The PDK used here is IHP SG13G2 with a modified .lib file: the timing, capacitance and power values were changed, while the .lef, .gds and wire RC files are unchanged. All results below are for the modified .lib, and differ from what the original PDK gives.

File: src/rtl/board_pkg.sv
// Board geometry and shared types for the playfield display path
// (board RAM, cell-to-pixel upscaler and pixel-to-cell fetch).
package board_pkg;

    localparam int CELL_PX = 20;
    localparam int COLS    = 12;
    localparam int ROWS    = 22;

    typedef logic [3:0] color_t;
    typedef logic [8:0] cell_addr_t;

endpackage

File: src/rtl/cell_counter.sv
// Modulo-CELL_PX sub-pixel counter chained into a cell index.
// Clear and enable may coincide (count starts from zero); the pair holds at its last value.
module cell_counter #(
    parameter int CELL_PX = 20,
    parameter int CELLS   = 12,
    parameter int SUB_W   = $clog2(CELL_PX),
    parameter int IDX_W   = $clog2(CELLS)
) (
    input  logic             clk,
    input  logic             rst_n,
    input  logic             clr,
    input  logic             en,
    output logic [SUB_W-1:0] sub,
    output logic [IDX_W-1:0] idx
);

    localparam logic [SUB_W-1:0] SUB_MAX = SUB_W'(CELL_PX - 1);
    localparam logic [IDX_W-1:0] IDX_MAX = IDX_W'(CELLS - 1);

    logic [SUB_W-1:0] sub_base, sub_nxt;
    logic [IDX_W-1:0] idx_base, idx_nxt;

    always_comb begin
        sub_base = clr ? '0 : sub;
        idx_base = clr ? '0 : idx;
        sub_nxt  = sub_base;
        idx_nxt  = idx_base;
        if (en && !((sub_base == SUB_MAX) && (idx_base == IDX_MAX))) begin
            if (sub_base == SUB_MAX) begin
                sub_nxt = '0;
                idx_nxt = idx_base + IDX_W'(1);
            end else begin
                sub_nxt = sub_base + SUB_W'(1);
            end
        end
    end

    always_ff @(posedge clk or negedge rst_n) begin
        if (!rst_n) begin
            sub <= '0;
            idx <= '0;
        end else begin
            sub <= sub_nxt;
            idx <= idx_nxt;
        end
    end

endmodule

File: src/rtl/board_pixel_fetch.sv
// Raster-to-cell scan converter: tracks the active-video position, reads the
// covering board cell from synchronous RAM and emits colour two cycles after de.
module board_pixel_fetch
    import board_pkg::*;
#(
    parameter int     CELL_PX    = board_pkg::CELL_PX,
    parameter int     COLS       = board_pkg::COLS,
    parameter int     ROWS       = board_pkg::ROWS,
    parameter int     X0         = 200,
    parameter int     Y0         = 20,
    parameter color_t BG_COLOR   = 4'h0,
    parameter bit     GRID_EN    = 1'b1,
    parameter color_t GRID_COLOR = 4'h8
) (
    input  logic       clk,
    input  logic       rst_n,
    input  logic       frame_start,
    input  logic       de,
    output cell_addr_t rd_addr,
    output logic       rd_en,
    input  color_t     rd_data,
    output logic       pix_de,
    output color_t     pix_color
);

    localparam int SUB_W = $clog2(CELL_PX);
    localparam int COL_W = $clog2(COLS);
    localparam int ROW_W = $clog2(ROWS);

    localparam logic [9:0] X_LO = 10'(X0);
    localparam logic [9:0] X_HI = 10'(X0 + COLS * CELL_PX);
    localparam logic [9:0] Y_LO = 10'(Y0);
    localparam logic [9:0] Y_HI = 10'(Y0 + ROWS * CELL_PX);

    function automatic logic [9:0] sat_inc(input logic [9:0] v);
        return (v == 10'h3FF) ? v : v + 10'd1;
    endfunction

    logic [9:0]       x_q, y_q, x_cur, y_cur;
    logic             de_q, line_end, in_x, in_y, line_win, win, grid;
    logic [SUB_W-1:0] sub_x_q, sub_y_q, sub_x, sub_y;
    logic [COL_W-1:0] cell_col_q, cell_col;
    logic [ROW_W-1:0] cell_row_q, cell_row;
    cell_addr_t       addr;

    logic             vld_p0, win_p0, grid_p0;
    logic             vld_p1, win_p1, grid_p1;

    // A frame_start pixel is position (0,0) regardless of the stale counters.
    always_comb begin
        line_end = de_q & ~de & ~frame_start;
        x_cur    = frame_start ? '0 : x_q;
        y_cur    = frame_start ? '0 : y_q;
        in_x     = (x_cur >= X_LO) && (x_cur < X_HI);
        in_y     = (y_cur >= Y_LO) && (y_cur < Y_HI);
        win      = de & in_x & in_y;
        line_win = (y_q >= Y_LO) && (y_q < Y_HI);
        sub_x    = frame_start ? '0 : sub_x_q;
        sub_y    = frame_start ? '0 : sub_y_q;
        cell_col = frame_start ? '0 : cell_col_q;
        cell_row = frame_start ? '0 : cell_row_q;
        // cell_row * 12 as a shift-add; the board is always 12 cells wide
        addr     = cell_addr_t'({cell_row, 3'b000}) + cell_addr_t'({cell_row, 2'b00})
                 + cell_addr_t'(cell_col);
        grid     = GRID_EN && ((sub_x == '0) || (sub_y == '0));
    end

    cell_counter #(
        .CELL_PX (CELL_PX),
        .CELLS   (COLS),
        .SUB_W   (SUB_W),
        .IDX_W   (COL_W)
    ) u_h_count (
        .clk   (clk),
        .rst_n (rst_n),
        .clr   (frame_start | line_end),
        .en    (win),
        .sub   (sub_x_q),
        .idx   (cell_col_q)
    );

    cell_counter #(
        .CELL_PX (CELL_PX),
        .CELLS   (ROWS),
        .SUB_W   (SUB_W),
        .IDX_W   (ROW_W)
    ) u_v_count (
        .clk   (clk),
        .rst_n (rst_n),
        .clr   (frame_start),
        .en    (line_end & line_win),
        .sub   (sub_y_q),
        .idx   (cell_row_q)
    );

    always_ff @(posedge clk or negedge rst_n) begin
        if (!rst_n) begin
            x_q  <= '0;
            y_q  <= '0;
            de_q <= 1'b0;
        end else begin
            de_q <= de;
            if (frame_start) begin
                x_q <= de ? 10'd1 : 10'd0;
                y_q <= '0;
            end else if (de) begin
                x_q <= sat_inc(x_q);
            end else if (de_q) begin
                x_q <= '0;
                y_q <= sat_inc(y_q);
            end
        end
    end

    always_ff @(posedge clk or negedge rst_n) begin
        if (!rst_n) begin
            rd_en     <= 1'b0;
            rd_addr   <= '0;
            vld_p0    <= 1'b0;
            win_p0    <= 1'b0;
            grid_p0   <= 1'b0;
            vld_p1    <= 1'b0;
            win_p1    <= 1'b0;
            grid_p1   <= 1'b0;
            pix_de    <= 1'b0;
            pix_color <= '0;
        end else begin
            // p0: RAM address issued
            rd_en     <= win;
            rd_addr   <= win ? addr : '0;
            vld_p0    <= de;
            win_p0    <= win;
            grid_p0   <= grid;
            // p1: RAM data in flight
            vld_p1    <= vld_p0;
            win_p1    <= win_p0;
            grid_p1   <= grid_p0;
            // p2: colour select
            pix_de    <= vld_p1;
            if (!win_p1)      pix_color <= BG_COLOR;
            else if (grid_p1) pix_color <= GRID_COLOR;
            else              pix_color <= rd_data;
        end
    end

endmodule

File: config.mk
export PLATFORM = ihp-sg13g2
export DESIGN_NAME = board_pixel_fetch
export DESIGN_NICKNAME = d
export VERILOG_FILES = /design/src/rtl/board_pkg.sv /design/src/rtl/cell_counter.sv /design/src/rtl/board_pixel_fetch.sv
export SDC_FILE = /design/constraint.sdc
export NUM_CORES = 1
export LEC_CHECK = 0
export BUFFER_PORTS_ARGS = -buffer_cell sg13g2_buf_2
export CELL_PAD_IN_SITES_DETAIL_PLACEMENT = 1
export CELL_PAD_IN_SITES_GLOBAL_PLACEMENT = 1
export CORE_UTILIZATION = 48
export DETAILED_ROUTE_END_ITERATION = 16
export GPL_ROUTABILITY_DRIVEN = 0
export LIB_FILES = /design/modified/sg13g2_stdcell_typ_1p20V_25C.lib
export PLACE_DENSITY_LB_ADDON = 0.15
export SLEW_MARGIN = 15
export SYNTH_ARGS = -nofsm -noshare
export SYNTH_HDL_FRONTEND = slang
export SYNTH_HIERARCHICAL = 1
export SYNTH_SLANG_ARGS = --single-unit
File: constraint.sdc
create_clock -name clk -period 1.3 [get_ports clk]
set_input_delay 0.13 -clock clk [delete_from_list [all_inputs] [get_ports clk]]
set_output_delay 0.13 -clock clk [all_outputs]
set_load 0.02 [all_outputs]
File: ihp-sg13g2_excerpts/config.mk
# Excerpt of ihp-sg13g2/config.mk
# The design's config.mk overrides what is set with ?=.
export DONT_USE_CELLS += \
sg13g2_lgcp_1 \
sg13g2_sighold \
sg13g2_slgcp_1 \
sg13g2_dfrbp_2
export MIN_ROUTING_LAYER    ?= Metal2
export MAX_ROUTING_LAYER    ?= Metal5
File: ihp-sg13g2_excerpts/tech.lef
# Excerpt of ihp-sg13g2/lef/sg13g2_tech.lef
LAYER Metal2
  TYPE ROUTING ;
  DIRECTION VERTICAL ;
  PITCH 0.48 ;
  WIDTH 0.20 ;
END Metal2
LAYER Metal3
  TYPE ROUTING ;
  DIRECTION HORIZONTAL ;
  PITCH 0.42 ;
  WIDTH 0.20 ;
END Metal3
LAYER Metal4
  TYPE ROUTING ;
  DIRECTION VERTICAL ;
  PITCH 0.48 ;
  WIDTH 0.20 ;
END Metal4
LAYER Metal5
  TYPE ROUTING ;
  DIRECTION HORIZONTAL ;
  PITCH 0.42 ;
  WIDTH 0.20 ;
END Metal5
# Excerpt of ihp-sg13g2/lef/sg13g2_stdcell.lef
SITE CoreSite
  CLASS CORE ;
  SIZE 0.48 BY 3.78 ;
END CoreSite
File: ihp-sg13g2_excerpts/setRC.tcl
# Excerpt of ihp-sg13g2/setRC.tcl
# kohm/um and pF/um, for estimates until the routed wires are extracted.
set_layer_rc -layer Metal2 -resistance 2.53519E-03 -capacitance 1.69121E-04
set_layer_rc -layer Metal3 -resistance 1.54329E-03 -capacitance 1.82832E-04
set_layer_rc -layer Metal4 -resistance 6.31424E-04 -capacitance 1.66454E-04
set_layer_rc -layer Metal5 -resistance 6.84051E-04 -capacitance 8.57431E-05
set_wire_rc -signal -resistance 2.07259E-03 -capacitance 1.73072E-04
set_wire_rc -clock -resistance 2.48603E-03 -capacitance 1.44812E-04
File: ihp-sg13g2_excerpts/modified/cells.lib
/* modified .lib: these are not the original PDK's values */
/* An excerpt, not the whole library; the values are the modified ones that the flow read. Cells:
   for some kinds of gate, the type with the most instances after synthesis (run 1). Some cells of
   the worst setup path after layout (run 1) are included. Some of that path's arcs have their delay
   table, with only the index points near the path's slews and loads. Of an arc's conditions, only
   those that set its delay on the path are kept. The other tables are samples, cut to their first
   index points. Other cells, attributes and tables are omitted. */
/* /design/modified/sg13g2_stdcell_typ_1p20V_25C.lib (modified) */
library (sg13g2_stdcell_typ_1p20V_25C) {
  delay_model : table_lookup;
  capacitive_load_unit (1,pf);
  leakage_power_unit : "1pW";
  time_unit : "1ns";
  voltage_unit : "1V";
  nom_voltage : 1.2;
  power_lut_template (POWER_7x7ds1) {
    variable_1 : input_transition_time;
    variable_2 : total_output_net_capacitance;
  }
  lu_table_template (TIMING_DELAY_7x7ds1) {
    variable_1 : input_net_transition;
    variable_2 : total_output_net_capacitance;
  }
  power_lut_template (passive_POWER_7x1ds1) {
    variable_1 : input_transition_time;
  }
  cell (sg13g2_a21oi_1) {
    area : 9.072;
    cell_leakage_power : 73.2653;
    pin (Y) {
      direction : "output";
      function : "!((A1*A2)+B1)";
      max_capacitance : 0.3;
      internal_power () {
        related_pin : "B1";
        rise_power (POWER_7x7ds1) {
          index_1 ("0.0186, 0.0966");
          index_2 ("0.001, 0.0234, 0.039");
          values ( \
            "0.00222683, 0.00267113, 0.00263014", \
            "0.0021678, 0.00242401, 0.0024717" \
          );
        }
      }
    }
    pin (A1) {
      direction : "input";
      capacitance : 0.0036167;
    }
    pin (A2) {
      direction : "input";
      capacitance : 0.00365939;
    }
    pin (B1) {
      direction : "input";
      capacitance : 0.00345395;
    }
  }
  cell (sg13g2_a221oi_1) {
    area : 14.5152;
    pin (Y) {
      direction : "output";
      function : "!((A1*A2)+(B1*B2)+C1)";
      max_capacitance : 0.3;
      timing () {
        related_pin : "B2";
        timing_sense : negative_unate;
        timing_type : combinational;
        when : "(A1 * !A2 * B1 * !C1)";
        cell_fall (TIMING_DELAY_7x7ds1) {
          index_1 ("0.0186, 0.0966");
          index_2 ("0.001, 0.0234, 0.039");
          values ( \
            "0.0379139, 0.109863, 0.158803", \
            "0.0608052, 0.138411, 0.187733" \
          );
        }
      }
    }
    pin (A1) {
      direction : "input";
      capacitance : 0.00355986;
    }
    pin (A2) {
      direction : "input";
      capacitance : 0.00360296;
    }
    pin (B1) {
      direction : "input";
      capacitance : 0.00350944;
    }
    pin (B2) {
      direction : "input";
      capacitance : 0.00362471;
    }
    pin (C1) {
      direction : "input";
      capacitance : 0.00342708;
    }
  }
  cell (sg13g2_and2_1) {
    area : 9.072;
    cell_leakage_power : 89.4465;
    pin (X) {
      direction : "output";
      function : "(A*B)";
      max_capacitance : 0.3;
      timing () {
        related_pin : "A";
        timing_sense : positive_unate;
        timing_type : combinational;
        cell_rise (TIMING_DELAY_7x7ds1) {
          index_1 ("0.0186, 0.0966, 0.174");
          index_2 ("0.001, 0.0234, 0.039");
          values ( \
            "0.0344747, 0.0702426, 0.0929682", \
            "0.0512133, 0.0874874, 0.110173", \
            "0.0621977, 0.0989014, 0.121705" \
          );
        }
      }
    }
    pin (A) {
      direction : "input";
      capacitance : 0.00343246;
    }
    pin (B) {
      direction : "input";
      capacitance : 0.00342376;
    }
  }
  cell (sg13g2_buf_1) {
    area : 7.2576;
    cell_leakage_power : 83.8409;
    pin (X) {
      direction : "output";
      function : "A";
      max_capacitance : 0.3;
      timing () {
        related_pin : "A";
        timing_sense : positive_unate;
        timing_type : combinational;
        cell_rise (TIMING_DELAY_7x7ds1) {
          index_1 ("0.0186, 0.0966, 0.174");
          index_2 ("0.001, 0.0234");
          values ( \
            "0.0387667, 0.0899457", \
            "0.06472, 0.116398", \
            "0.0809546, 0.133208" \
          );
        }
      }
    }
    pin (A) {
      direction : "input";
      capacitance : 0.0027387;
    }
  }
  cell (sg13g2_dfrbpq_1) {
    area : 48.9888;
    cell_leakage_power : 367.572;
    pin (Q) {
      direction : "output";
      function : "IQ";
      max_capacitance : 0.3;
      timing () {
        related_pin : "CLK";
        timing_sense : non_unate;
        timing_type : rising_edge;
        cell_rise (TIMING_DELAY_7x7ds1) {
          index_1 ("0.0186, 0.0966");
          index_2 ("0.0234, 0.039");
          values ( \
            "0.177245, 0.211898", \
            "0.207762, 0.242507" \
          );
        }
      }
    }
    pin (CLK) {
      direction : "input";
      capacitance : 0.00326822;
      internal_power () {
        rise_power (passive_POWER_7x1ds1) {
          index_1 ("0.0186, 0.0966, 0.174");
          values ( \
            "0.015576, 0.0150313, 0.0150685" \
          );
        }
      }
    }
    pin (D) {
      direction : "input";
      capacitance : 0.00167515;
    }
    pin (RESET_B) {
      direction : "input";
      capacitance : 0.00600226;
    }
    ff (IQ,IQN) {
      clear : "RESET_B'";
      clocked_on : "CLK";
      next_state : "D";
    }
  }
  cell (sg13g2_inv_1) {
    area : 5.4432;
    cell_leakage_power : 33.3917;
    pin (Y) {
      direction : "output";
      function : "!(A)";
      max_capacitance : 0.3;
      timing () {
        related_pin : "A";
        timing_sense : negative_unate;
        timing_type : combinational;
        cell_rise (TIMING_DELAY_7x7ds1) {
          index_1 ("0.0186, 0.0966, 0.174");
          index_2 ("0.001, 0.0234");
          values ( \
            "0.0189195, 0.0781051", \
            "0.0366467, 0.117189", \
            "0.0455026, 0.148148" \
          );
        }
      }
    }
    pin (A) {
      direction : "input";
      capacitance : 0.00372769;
    }
  }
  cell (sg13g2_mux2_1) {
    area : 18.144;
    cell_leakage_power : 162.584;
    pin (X) {
      direction : "output";
      function : "(!S*A0)+(S*A1)";
      max_capacitance : 0.3;
      timing () {
        related_pin : "S";
        timing_sense : negative_unate;
        timing_type : combinational;
        when : "(A0 * !A1)";
        cell_rise (TIMING_DELAY_7x7ds1) {
          index_1 ("0.0186, 0.0966");
          index_2 ("0.001, 0.0234");
          values ( \
            "0.0693372, 0.110882", \
            "0.0893178, 0.130925" \
          );
        }
      }
    }
    pin (A0) {
      direction : "input";
      capacitance : 0.00297519;
    }
    pin (A1) {
      direction : "input";
      capacitance : 0.00308653;
    }
    pin (S) {
      direction : "input";
      capacitance : 0.00540383;
    }
  }
  cell (sg13g2_nand2_1) {
    area : 7.2576;
    cell_leakage_power : 61.7467;
    pin (Y) {
      direction : "output";
      function : "!(A*B)";
      max_capacitance : 0.3;
    }
    pin (A) {
      direction : "input";
      capacitance : 0.00308795;
    }
    pin (B) {
      direction : "input";
      capacitance : 0.00318659;
    }
  }
  cell (sg13g2_nand4_1) {
    area : 10.8864;
    pin (Y) {
      direction : "output";
      function : "!(A*B*C*D)";
      max_capacitance : 0.3;
      timing () {
        related_pin : "D";
        timing_sense : negative_unate;
        timing_type : combinational;
        cell_fall (TIMING_DELAY_7x7ds1) {
          index_1 ("0.0186, 0.0966, 0.174, 0.3294");
          index_2 ("0.001, 0.0234");
          values ( \
            "0.0564103, 0.177405", \
            "0.0739799, 0.19719", \
            "0.08602, 0.213136", \
            "0.103693, 0.24073" \
          );
        }
      }
    }
    pin (A) {
      direction : "input";
      capacitance : 0.003072;
    }
    pin (B) {
      direction : "input";
      capacitance : 0.00322106;
    }
    pin (C) {
      direction : "input";
      capacitance : 0.0032411;
    }
    pin (D) {
      direction : "input";
      capacitance : 0.00320929;
    }
  }
  cell (sg13g2_nor2_1) {
    area : 7.2576;
    cell_leakage_power : 36.4863;
    pin (Y) {
      direction : "output";
      function : "!(A+B)";
      max_capacitance : 0.3;
      internal_power () {
        related_pin : "B";
        rise_power (POWER_7x7ds1) {
          index_1 ("0.0186, 0.0966, 0.174");
          index_2 ("0.001, 0.0234");
          values ( \
            "0.00193233, 0.00229375", \
            "0.00186016, 0.00207464", \
            "0.00199346, 0.0020555" \
          );
        }
      }
    }
    pin (A) {
      direction : "input";
      capacitance : 0.00334475;
    }
    pin (B) {
      direction : "input";
      capacitance : 0.00321097;
    }
  }
  cell (sg13g2_nor4_2) {
    area : 21.7728;
    pin (Y) {
      direction : "output";
      function : "!(A+B+C+D)";
      max_capacitance : 0.6;
      timing () {
        related_pin : "D";
        timing_sense : negative_unate;
        timing_type : combinational;
        cell_rise (TIMING_DELAY_7x7ds1) {
          index_1 ("0.0966, 0.174");
          index_2 ("0.001, 0.0468, 0.078");
          values ( \
            "0.0510569, 0.215663, 0.325064", \
            "0.0616019, 0.231773, 0.341068" \
          );
        }
      }
    }
    pin (A) {
      direction : "input";
      capacitance : 0.00633477;
    }
    pin (B) {
      direction : "input";
      capacitance : 0.00628888;
    }
    pin (C) {
      direction : "input";
      capacitance : 0.00623927;
    }
    pin (D) {
      direction : "input";
      capacitance : 0.00608737;
    }
  }
  cell (sg13g2_o21ai_1) {
    area : 9.072;
    cell_leakage_power : 58.2544;
    pin (Y) {
      direction : "output";
      function : "!((A1+A2)*B1)";
      max_capacitance : 0.3;
      timing () {
        related_pin : "A1";
        timing_sense : negative_unate;
        timing_type : combinational;
        cell_rise (TIMING_DELAY_7x7ds1) {
          index_1 ("0.0186, 0.0966");
          index_2 ("0.001, 0.0234, 0.039");
          values ( \
            "0.062831, 0.210209, 0.311125", \
            "0.0896274, 0.24067, 0.341852" \
          );
        }
      }
    }
    pin (A1) {
      direction : "input";
      capacitance : 0.00323669;
    }
    pin (A2) {
      direction : "input";
      capacitance : 0.00320698;
    }
    pin (B1) {
      direction : "input";
      capacitance : 0.00308124;
    }
  }
  cell (sg13g2_or3_1) {
    area : 12.7008;
    cell_leakage_power : 58.523;
    pin (X) {
      direction : "output";
      function : "(A+B+C)";
      max_capacitance : 0.3;
    }
    pin (A) {
      direction : "input";
      capacitance : 0.00295742;
    }
    pin (B) {
      direction : "input";
      capacitance : 0.0028815;
    }
    pin (C) {
      direction : "input";
      capacitance : 0.00273951;
    }
  }
  cell (sg13g2_or4_2) {
    area : 16.3296;
    pin (X) {
      direction : "output";
      function : "(A+B+C+D)";
      max_capacitance : 0.6;
      timing () {
        related_pin : "A";
        timing_sense : positive_unate;
        timing_type : combinational;
        cell_fall (TIMING_DELAY_7x7ds1) {
          index_1 ("0.0186, 0.0966");
          index_2 ("0.001, 0.0468");
          values ( \
            "0.155242, 0.225813", \
            "0.172781, 0.243225" \
          );
        }
      }
    }
    pin (A) {
      direction : "input";
      capacitance : 0.00292743;
    }
    pin (B) {
      direction : "input";
      capacitance : 0.00284445;
    }
    pin (C) {
      direction : "input";
      capacitance : 0.00280839;
    }
    pin (D) {
      direction : "input";
      capacitance : 0.00271099;
    }
  }
  cell (sg13g2_xnor2_1) {
    area : 14.5152;
    cell_leakage_power : 101.279;
    pin (Y) {
      direction : "output";
      function : "!(A^B)";
      max_capacitance : 0.3;
      timing () {
        related_pin : "A";
        timing_sense : non_unate;
        timing_type : combinational;
        cell_rise (TIMING_DELAY_7x7ds1) {
          index_1 ("0.0186, 0.0966, 0.174");
          index_2 ("0.001, 0.0234");
          values ( \
            "0.0538521, 0.184551", \
            "0.0811184, 0.216397", \
            "0.0980567, 0.243903" \
          );
        }
      }
    }
    pin (A) {
      direction : "input";
      capacitance : 0.00556557;
    }
    pin (B) {
      direction : "input";
      capacitance : 0.00503743;
    }
  }
}
The following results are with the modified .lib, not the original.
Yosys cells after proc, flatten, opt, wreduce, memory -nomap -nowiden:

Cells that the tools add are included.

* output and inout port bits: 15
* input bits: 8
* flip-flop bits (word level): 59

* muxes and demuxes: 28
* equal/unequal tests: 9
* bitwise logic cells: 8
* reduce and logical (&&, ||, !) cells: 16
* order comparisons: 6
* add/sub/neg operators: 8

Operator list (count)
* $mux 10: 10
* $mux 5: 10
* $lt 10x9->1 const B: 3
* $mux 4: 6
* $add 10x1->10 const B: 2
* $eq 10x10->1 const B: 2
* $ge 10x5->1 const B: 2
* $add 5x1->5 const B: 3
* $eq 5x5->1 const B: 3
* $ge 10x8->1 const B: 1
* $logic_not 5->1: 2
* $add 8x7->9: 1
* $add 9x4->9: 1
* $mux 9: 1
* $logic_and 1x1->1: 7
* $and 1x1->1: 5
* $add 4x1->4 const B: 1
* $eq 4x4->1 const B: 1
* $ne 2x2->1 const B: 2
* $ne 3x3->1 const B: 1
* $reduce_and 3->1: 1
* $reduce_bool 3->1: 1
* $logic_not 1->1: 2
* $not 1->1: 2
* 5 further kinds: 5

Logic depth before layout (Yosys ltp):

Gate-level depths: netlist (run 1).

* word-level depth: 10
* mapped depth: 9
* gate-level depth less buffers: 8

Cells and area by module:

The synthesis (run 1) kept the hierarchy.

By module, submodules not included
* board_pixel_fetch: sequential area each 1959.6 µm², area each 3790.3 µm², times used 1, cells each 230
* cell_counter at u_v_count: sequential area each 489.9 µm², area each 970.7 µm², times used 1, cells each 61
* cell_counter at u_h_count: sequential area each 440.9 µm², area each 898.1 µm², times used 1, cells each 54

Least setup slack after synthesis (run 1):

No wires, ideal clock.

* path kind: register to register
* from: register x_q[6]
* to: register u_h_count.idx[3]
* clock period less this slack: 1.130 ns
* library setup time: 0.092 ns
* buffers on the path: 1
* stages on the path, launching flop included: 10
* data arrival time: 1.038 ns
* path slack: 0.170 ns
* cells stage by stage: dfrbpq_1 a21o_1 nand4_1 or4_2 buf_8 inv_1 nand3_1 nor4_2 nand4_1 mux2_1

* word-level cells in the longest chain between the ends: 7
* elaborated cells on any way between the ends: 8
* classes of those cells: 2 x order compare; 2 x mux; 2 x bitwise; 2 x reduce/logical

Ends and longest elaborated chain
* start: declaration: RTL line board_pixel_fetch.sv:39 `logic [9:0] x_q, y_q, x_cur, y_cur;`
* start signal: assignment: RTL line board_pixel_fetch.sv:104 `x_q <= de ? 10'd1 : 10'd0;`
* start signal: assignment: RTL line board_pixel_fetch.sv:107 `x_q <= sat_inc(x_q);`
* $mux 10 *: RTL line board_pixel_fetch.sv:52 `x_cur = frame_start ? '0 : x_q;`
* $ge 10x8->1 / $lt 10x9->1 (equally long branches): RTL line board_pixel_fetch.sv:54 `in_x = (x_cur >= X_LO) && (x_cur < X_HI);`
* $logic_and 1x1->1 *: RTL line board_pixel_fetch.sv:54
* $and 1x1->1 * (2 in series): RTL line board_pixel_fetch.sv:56 `win = de & in_x & in_y;`
* named net win: RTL line board_pixel_fetch.sv:40 `logic de_q, line_end, in_x, in_y, line_win, win, grid;`
* $logic_and 1x1->1 *: RTL line cell_counter.sv:28 `if (en && !((sub_base == SUB_MAX) && (idx_base == IDX_MAX))) begin`
* $mux 4 *: RTL line cell_counter.sv:28
* named net u_h_count.idx_nxt[3]: RTL line cell_counter.sv:21 `logic [IDX_W-1:0] idx_base, idx_nxt;`
* end signal: assignment: RTL line cell_counter.sv:44 `idx <= idx_nxt;`
* end: declaration: RTL line cell_counter.sv:14 `output logic [IDX_W-1:0] idx`

Mark *: on every way through the listed nets, which the timed path passes. The rest lies on a longest branch.
A chain may end at the register's enable or synchronous reset.

Worst setup path in the final report (run 1):

Same ends and word-level chain as after synthesis.

Cells and area after synthesis (run 1), for the excerpt's cell types:

Cells by type
* dfrbpq_1: count 59, area of all instances 2890.3 µm²
* nor2_1: count 38, area of all instances 275.8 µm²
* a21oi_1: count 29, area of all instances 263.1 µm²
* inv_1: count 27, area of all instances 147.0 µm²
* o21ai_1: count 25, area of all instances 226.8 µm²
* nand2_1: count 18, area of all instances 130.6 µm²
* mux2_1: count 9, area of all instances 163.3 µm²
* nand4_1: count 9, area of all instances 98.0 µm²
* and2_1: count 9, area of all instances 81.6 µm²
* a221oi_1: count 8, area of all instances 116.1 µm²
* or3_1: count 6, area of all instances 76.2 µm²
* xnor2_1: count 5, area of all instances 72.6 µm²
* nor4_2: count 3, area of all instances 65.3 µm²
* buf_1: count 3, area of all instances 21.8 µm²
* or4_2: count 1, area of all instances 16.3 µm²
* types not in the excerpt (16): count 96, area of all instances 1014.2 µm²
* total: count 345, area of all instances 5659.1 µm²

Slew, load and delay along the final worst setup path (run 1):

With extracted wires. A load is pins plus wire; the timer also models wire resistance, so a delay can differ from the table's value at that load.

* path kind: register to register
* launch clock arrival: 0.2680 ns

Arc by arc
* dfrbpq_1: pins CLK->Q, edge in and out rise->rise, input wire delay 0.0000 ns, input slew 0.0234 ns, fanout 7, load capacitance 0.0338 pF, arc delay 0.2020 ns, arrival at the output 0.4700 ns
* nor2b_1: pins B_N->Y, edge in and out rise->rise, input wire delay 0.0002 ns, input slew 0.1138 ns, fanout 1, load capacitance 0.0078 pF, arc delay 0.0886 ns, arrival at the output 0.5588 ns
* a221oi_1: pins B2->Y, edge in and out rise->fall, input wire delay 0.0001 ns, input slew 0.0532 ns, fanout 1, load capacitance 0.0078 pF, arc delay 0.0705 ns, arrival at the output 0.6293 ns
* or4_2: pins A->X, edge in and out fall->fall, input wire delay 0.0001 ns, input slew 0.0715 ns, fanout 4, load capacitance 0.0234 pF, arc delay 0.2013 ns, arrival at the output 0.8307 ns
* inv_1: pins A->Y, edge in and out fall->rise, input wire delay 0.0004 ns, input slew 0.0569 ns, fanout 5, load capacitance 0.0231 pF, arc delay 0.0963 ns, arrival at the output 0.9275 ns
* nand3_1: pins A->Y, edge in and out rise->fall, input wire delay 0.0001 ns, input slew 0.0947 ns, fanout 5, load capacitance 0.0226 pF, arc delay 0.1434 ns, arrival at the output 1.0710 ns
* nor4_2: pins D->Y, edge in and out fall->rise, input wire delay 0.0002 ns, input slew 0.1410 ns, fanout 4, load capacitance 0.0173 pF, arc delay 0.1168 ns, arrival at the output 1.1880 ns
* nand4_1: pins D->Y, edge in and out rise->fall, input wire delay 0.0002 ns, input slew 0.1218 ns, fanout 1, load capacitance 0.0088 pF, arc delay 0.1215 ns, arrival at the output 1.3096 ns
* mux2_1: pins S->X, edge in and out fall->rise, input wire delay 0.0002 ns, input slew 0.0914 ns, fanout 1, load capacitance 0.0042 pF, arc delay 0.0939 ns, arrival at the output 1.4037 ns

* data arrival time: 1.4037 ns
* required time: 1.4792 ns
* path slack: 0.0755 ns

The following results are with the modified .lib, not the original.
==> results of run 1 <==
cell type report:
class | count | area, um^2 | area share [%]
clock buffers | 22 | 437 | 6.73
repair buffers | 55 | 483 | 7.42
inverters | 27 | 147 | 2.26
flip-flops and latches | 59 | 2890 | 44.5
multi-input cells | 253 | 2540 | 39.1
power by group through the flow:
stage / sequential, uW / combinational (uW) / clock [uW]
final: 3480 / 104 / 2000
after global placement: 3500 / 94.4 / 0
after CTS: 3480 / 107 / 2030
after global routing: 3480 / 117 / 2120
after floorplan: 3500 / 29.8 / 0
after detailed placement: 3500 / 96.2 / 0
cell families (layout without fill, tap and decap cells):
group                     Yosys count  count (layout)  synth area share (%)
buffers and inverters              33             104                  3.98
xor gates and xnor gates            7               7                  1.80
AOI/OAI and AO/OA                  65              65                  11.4
and+or+nand+nor                   171             171                  28.5
DFF                                59              59                  51.1
muxes                              10              10                  3.24
worst register-to-register path, delay by kind of cell (launching register included):
family | cells | stage delay, ps
DFF | 1 | 200
muxes | 1 | 90
buffers and inverters | 1 | 100
and+or+nand+nor | 5 | 670
AOI/OAI and AO/OA | 1 | 70
metal layers:
metal | up-vias | global-route usage (%)
Metal3 | 33 | 10.8
Metal1 | 1400 | -
Metal2 | 1254 | 20.1
Metal4 | 0 | 0.0908
Metal5 | - | 0
layout by cell type (no fill, tap or decap), types with 13 or more instances in the layout:
cell and count:
dfrbpq_1 59, buf_1 25, inv_1 27, nor3_1 16, a21oi_1 29, o21ai_1 25
buf_2 31, nand2b_1 15, nand3_1 13, nand2_1 18, nor2_1 38, buf_8 16
nor2b_1 17
state kept, by name, indices dropped and copies added, names as in the netlist, 4 cells and up:
| name | flops |
|---|---|
| x_q | 10 |
| y_q | 10 |
| rd_addr | 9 |
| u_h_count/sub | 5 |
| u_v_count/idx | 5 |
| u_v_count/sub | 5 |
| pix_color | 4 |
| u_h_count/idx | 4 |
worst max-delay path by stage:
| stage | cells after the start | start | end | slack, ps |
|---|---|---|---|---|
| 6_report | 8 | x_q[6] | u_h_count/idx[3] | 80 |
| 5_1_grt | 8 | x_q[6] | u_h_count/idx[3] | -20 |
| 4_1_cts | 8 | x_q[6] | u_h_count/idx[3] | 30 |
| 3_5_place_dp | 8 | x_q[4] | u_h_count/idx[3] | 50 |
| 3_3_place_gp | 8 | x_q[6] | u_h_count/idx[3] | 140 |
| 2_1_floorplan | 9 | x_q[6] | u_h_count/idx[3] | 170 |
through the flow:
stage / util (%) / area [um^2] / setup WS [ps] / instances / TNS (ps)
floorplan: - / 5660 / 170 / 345 / 0
global placement: 52.2 / 5960 / 143 / 385 / 0
detailed placement: 52.2 / 5960 / 53.1 / 385 / 0
CTS: 56.6 / 6460 / 29.1 / 411 / 0
global route: 56.9 / 6500 / -16.1 / 416 / -16.1
finish: 56.9 / 6500 / 75.5 / 416 / 0
what timing repair did:
| item | 4_1_cts | 5_1_grt |
|---|---|---|
| endpoints found under the setup margin | 0 | 3 |
| setup buffers | 0 | 5 |
| hold buffers | 4 | 0 |
| hold endpoints to repair | 4 | 0 |
==> flow_summary.toml, run 1 <==
[status]
violations = "fanout limit"
status = "finished with violations"

[pwr]
ir_drop_mv = 14.5
power.leakage_uw = 0.148
pwr_density_cell_nw_per_um2 = 858
switching_power_uw = 676
p_comb_share_pct = 1.9
p_clk_share_pct = 35.8
p_total_uw = 5580
power.internal_uw = 4900
seqPwrFrac_pct = 62.3
switching_share_pct = 12.1

[yosys]
ys_ff_latch = 59
seq_area_frac_synth_pct = 51.1
synth.most_common_cell = "dfrbpq_1"
avgSynthCellArea_um2 = 16.4
netlist_instances = 345
syn_nets = 353
yosys-top-cells-count = "59 x dfrbpq_1, 38 x nor2_1, 29 x a21oi_1"
yosys_most_used_dff = "dfrbpq_1"
synthTopCellsByArea = "dfrbpq_1 51%, nor2_1 4.9%, a21oi_1 4.6%, o21ai_1 4.0%, mux2_1 2.9%"
synth_cell_types = 31
synth_area_leader_cell = "dfrbpq_1"
syn-cell-area_um2 = 5660
synth_warnings = 5
yosysTopAreaCellShare_pct = 51.1

[hold_path]
hold_end = "pix_color[3]"
worstHoldPathCells = 3
hold_class = "input pin to flop"
hold_start = "rd_data[3]"

[critical_path]
criticalPathCategory = "flop to flop"
worst-r2r-setup-slack_ps = 80
critPathMaxStageDelay_ps = 200
crit_fanout = 7
crit_path_cell_trace = "nor2b_1, a221oi_1, or4_2, inv_1, nand3_1, nor4_2, nand4_1, mux2_1"
r2r_cells = 8
r2r_start = "x_q[6]"
arrival_ps = 1400
reg2reg_to = "u_h_count/idx[3]"
critPathBufInv = 1
worst_path_max_delay_cell = "dfrbpq_1"
required_ps = 1480
path_delay_family = "simple AND/OR/NAND/NOR gates"
cp-start-kind = "flop"
end_kind = "flop"

[clocking]
clock_latency_ps = 270
cts-root-buf = "buf_4"
clkSinkCount = 59
clk_pin_slew_ps = 20
cts_made_buffers = 17
clockBufferDepth = 2
cts_resized = 0
cts_tree = "done"
cts_htree_levels = 4

[placed_design]
detailed_place_hpwl_um = 7590
io_buffers = 22

[floorplanning]
taps = 0
die_h_um = 144
die_w_um = 144
pin_count = 23
start_util_pct = 49.5
coreArea_um2 = 11400
rows = 28
die_area_um2 = 20600

[routing]
drc = 0
wl_um = 10500
via_count = 2687
top_layer_used = "Metal4"
final_antenna_net_count = 0
wl_metal3_um = 4270
wl_metal2_um = 6040
first_pass_iters = 4
drtIter0Drc = 168
drt-wirelength-per-cell_um = 25.1
dr_wl_metal4_um = 141
viasPerCell = 6.46

[grt]
grt_max_degree = 17
grt_pass1_vias = 2780
overflow = 0
grt_first_pass_wirelength_um = 17400
grt_antenna_before_repair = 0
grt_use_total_pct = 7.47

[timing]
slew_violations = 0
setup_viol = 0
holdWs_ps = 29.1
fin_crit_sh_pct = 94.2
drv_fanout = 1
finalClockSkew_ps = 3.14
hold_viol = 0
clock.fmax_ghz = 0.817
tightest_slew_ps = 269
fin_crit_ps = 1220
slew-limit-headroom_pct = 89.3

[flow_run]
maxCapViolCount = 0

[layout]
nets = 421
drive_above_1_share_pct = 13.0
area_growth_pct = 14.9
antenna_cells = 0
nFillCells = 756
Note: power is estimated with default switching activity, not from simulation.
==> inputs of run 2 (changes only) <==
--- a/config.mk
+++ b/config.mk
@@ -5,6 +5,7 @@
 export SDC_FILE = /design/constraint.sdc
 export NUM_CORES = 1
 export LEC_CHECK = 0
+export ABC_AREA = 1
 export BUFFER_PORTS_ARGS = -buffer_cell sg13g2_buf_2
 export CELL_PAD_IN_SITES_DETAIL_PLACEMENT = 1
 export CELL_PAD_IN_SITES_GLOBAL_PLACEMENT = 1
The following results are with the modified .lib, not the original.
==> flow_summary.toml, run 2 <==
[status]
status = "finished with violations"
violations = "fanout limit"

[timing]
finalClockSkew_ps = 3.07
rsz0062_at_grt = "no"
hold_viol = 0
fin_crit_sh_pct = 87.2
slew-limit-headroom_pct = 91.1
tightest_slew_ps = 222
slew_violations = 0
setup_viol = 0
clock.fmax_ghz = 0.883
drv_fanout = 1
finalSetupTns_ps = 0
fin_crit_ps = 1130

[layout]
drive_above_1_share_pct = 18.4
nFillCells = 744
layout_commonest_cell = "dfrbpq_1"
regArea_um2 = 2890
area_growth_pct = 14.5
antenna_cells = 0
multi_input_area_um2 = 2240
nets = 418
stdcell_area_um2 = 6240
reg.largest.list = "x_q (10), y_q (10), rd_addr (9)"
layout_common_cells = "59 x dfrbpq_1, 46 x nor2_1, 40 x nand2_1, 33 x inv_1, 29 x buf_2"

[pwr]
switching_power_uw = 671
pwr_density_cell_nw_per_um2 = 895
switching_share_pct = 12.0
power.internal_uw = 4910
ir_drop_mv = 11.2
seqPwrFrac_pct = 62.3
power.leakage_uw = 0.137
p_clk_share_pct = 35.5
p_comb_share_pct = 2.2

[clocking]
clk_pin_slew_ps = 20
clkSinkCount = 59
cts_setup_buffers = 0
cts_htree_levels = 4
clock_latency_ps = 270
clockBufferDepth = 2
cts-root-buf = "buf_4"
cts_resized = 0
cts_tree = "done"
cts_hold_buf = 5
cts_made_buffers = 17

[floorplanning]
die_h_um = 142
coreArea_um2 = 10800
die_w_um = 142
rows = 27
start_util_pct = 50.3
taps = 0
die_area_um2 = 20000
pin_count = 23

[critical_path]
end_kind = "flop"
criticalPathCategory = "input pin to flop"
arrival_ps = 1320
required_ps = 1480
crit_fanout = 6
cp-start-kind = "input pin"

[yosys]
yosysTopAreaCellShare_pct = 53.0
avgSynthCellArea_um2 = 15.6
seq_area_frac_synth_pct = 53.0
syn_nets = 357
synth.most_common_cell = "dfrbpq_1"
ys_ff_latch = 59
syn-cell-area_um2 = 5450
yosys_most_used_dff = "dfrbpq_1"
synthTopCellsByArea = "dfrbpq_1 53%, nor2_1 6.1%, nand2_1 5.3%, a21oi_1 4.2%, nor3_1 4.0%"
netlist_instances = 349
synth_area_leader_cell = "dfrbpq_1"
yosys-top-cells-count = "59 x dfrbpq_1, 46 x nor2_1, 40 x nand2_1"
synth_cell_types = 27
synth_warnings = 5

[placed_design]
io_buffers = 22
detailed_place_hpwl_um = 6980
dpl_cell_area_um2 = 5720

[routing]
drt-wirelength-per-cell_um = 22.4
wl_um = 9250
drc = 0
drtIter0Drc = 145
final_antenna_net_count = 0
first_pass_iters = 4
via_count = 2434
viasPerCell = 5.89

[grt]
overflow = 0
grt_pass1_vias = 2620
grt_first_pass_wirelength_um = 15800
grt_use_total_pct = 7.03
grt_max_degree = 17
grt_antenna_before_repair = 0

[hold_path]
hold_class = "input pin to async pin"

[flow_run]
maxCapViolCount = 0
run 2: changes by cell type in the layout (fill, tap and decap cells not counted), sizes merged, moves of 8 or more:
cell	change
buf	-11
nor2	+12
nand2	+33
inv	+12
nor2b	+8
nor4	-8
nor3	+12
nand2b	-11
mux2	-10
a221oi	-8
run 2: cell families after synthesis:
kind of cell           count (synthesis)  synth area share (%)
AO/OA/AOI/OAI                         50                  8.52
XOR/XNOR                               6                  1.60
buffers and inverters                 42                  5.89
flip-flops                            59                  53.0
AND/OR/NAND/NOR                      192                  30.9
run 2: stage by stage:
stage | instances | setup WS, ps | total power, uW | hold WS, ps | utilization [%]
floorplan | 349 | 359 | 3560 | 147 | -
global placement | 386 | 178 | 3610 | 147 | 52.8
detailed placement | 386 | 167 | 3610 | 148 | 52.8
CTS | 413 | 172 | 5620 | 46.3 | 57.6
global route | 413 | 69.5 | 5710 | 46.2 | 57.6
finish | 413 | 167 | 5580 | 55.2 | 57.6
run 2: worst paths after layout:
check                            start                to  slack (ps)  cells past startpoint
max in group asynchronous        rst_n  u_v_count/idx[0]         860                      3
min reg2reg                    grid_p0           grid_p1         150                      0
max                                 de  u_h_count/idx[3]         170                     14
min                              rst_n        rd_addr[0]          60                      1
max reg2reg                     y_q[4]  u_v_count/sub[4]         210                     14
min in group clk           frame_start  u_v_count/sub[0]         120                      3
run 2: area by class of cell:
class | instances | area share [%]
clock buffer | 22 | 7.01
timing repair buffer | 45 | 6.66
sequential | 59 | 46.3
inverter | 39 | 4.16
multi-input combinational | 248 | 35.9
run 2: worst max-delay path, cell delays in order:
cell and delay (ps):
dlygate4sd3_1 270, buf_2 70, inv_1 60, nand2_1 50
nand2_1 190, inv_8 50, nand3_1 70, inv_1 60
nand3_1 160, nor2b_2 70, nand2_2 50, inv_2 40
nand2_2 30, nand2_2 20
run 2: metal layers:
metal | vias up | wire length, um | global-route usage (%)
Metal2 | 1100 | 5570 | 19.5
Metal5 | - | 0 | 0
Metal4 | 0 | 81 | 0
Metal3 | 23 | 3600 | 9.80
Metal1 | 1311 | - | -
run 2: power by group through the flow:
stage	logic [uW]	clock network (uW)	registers (uW)
floorplan	51.8	0	3510
global placement	107	0	3500
detailed placement	108	0	3500
CTS	122	2020	3480
global route	133	2100	3480
finish	120	1980	3480
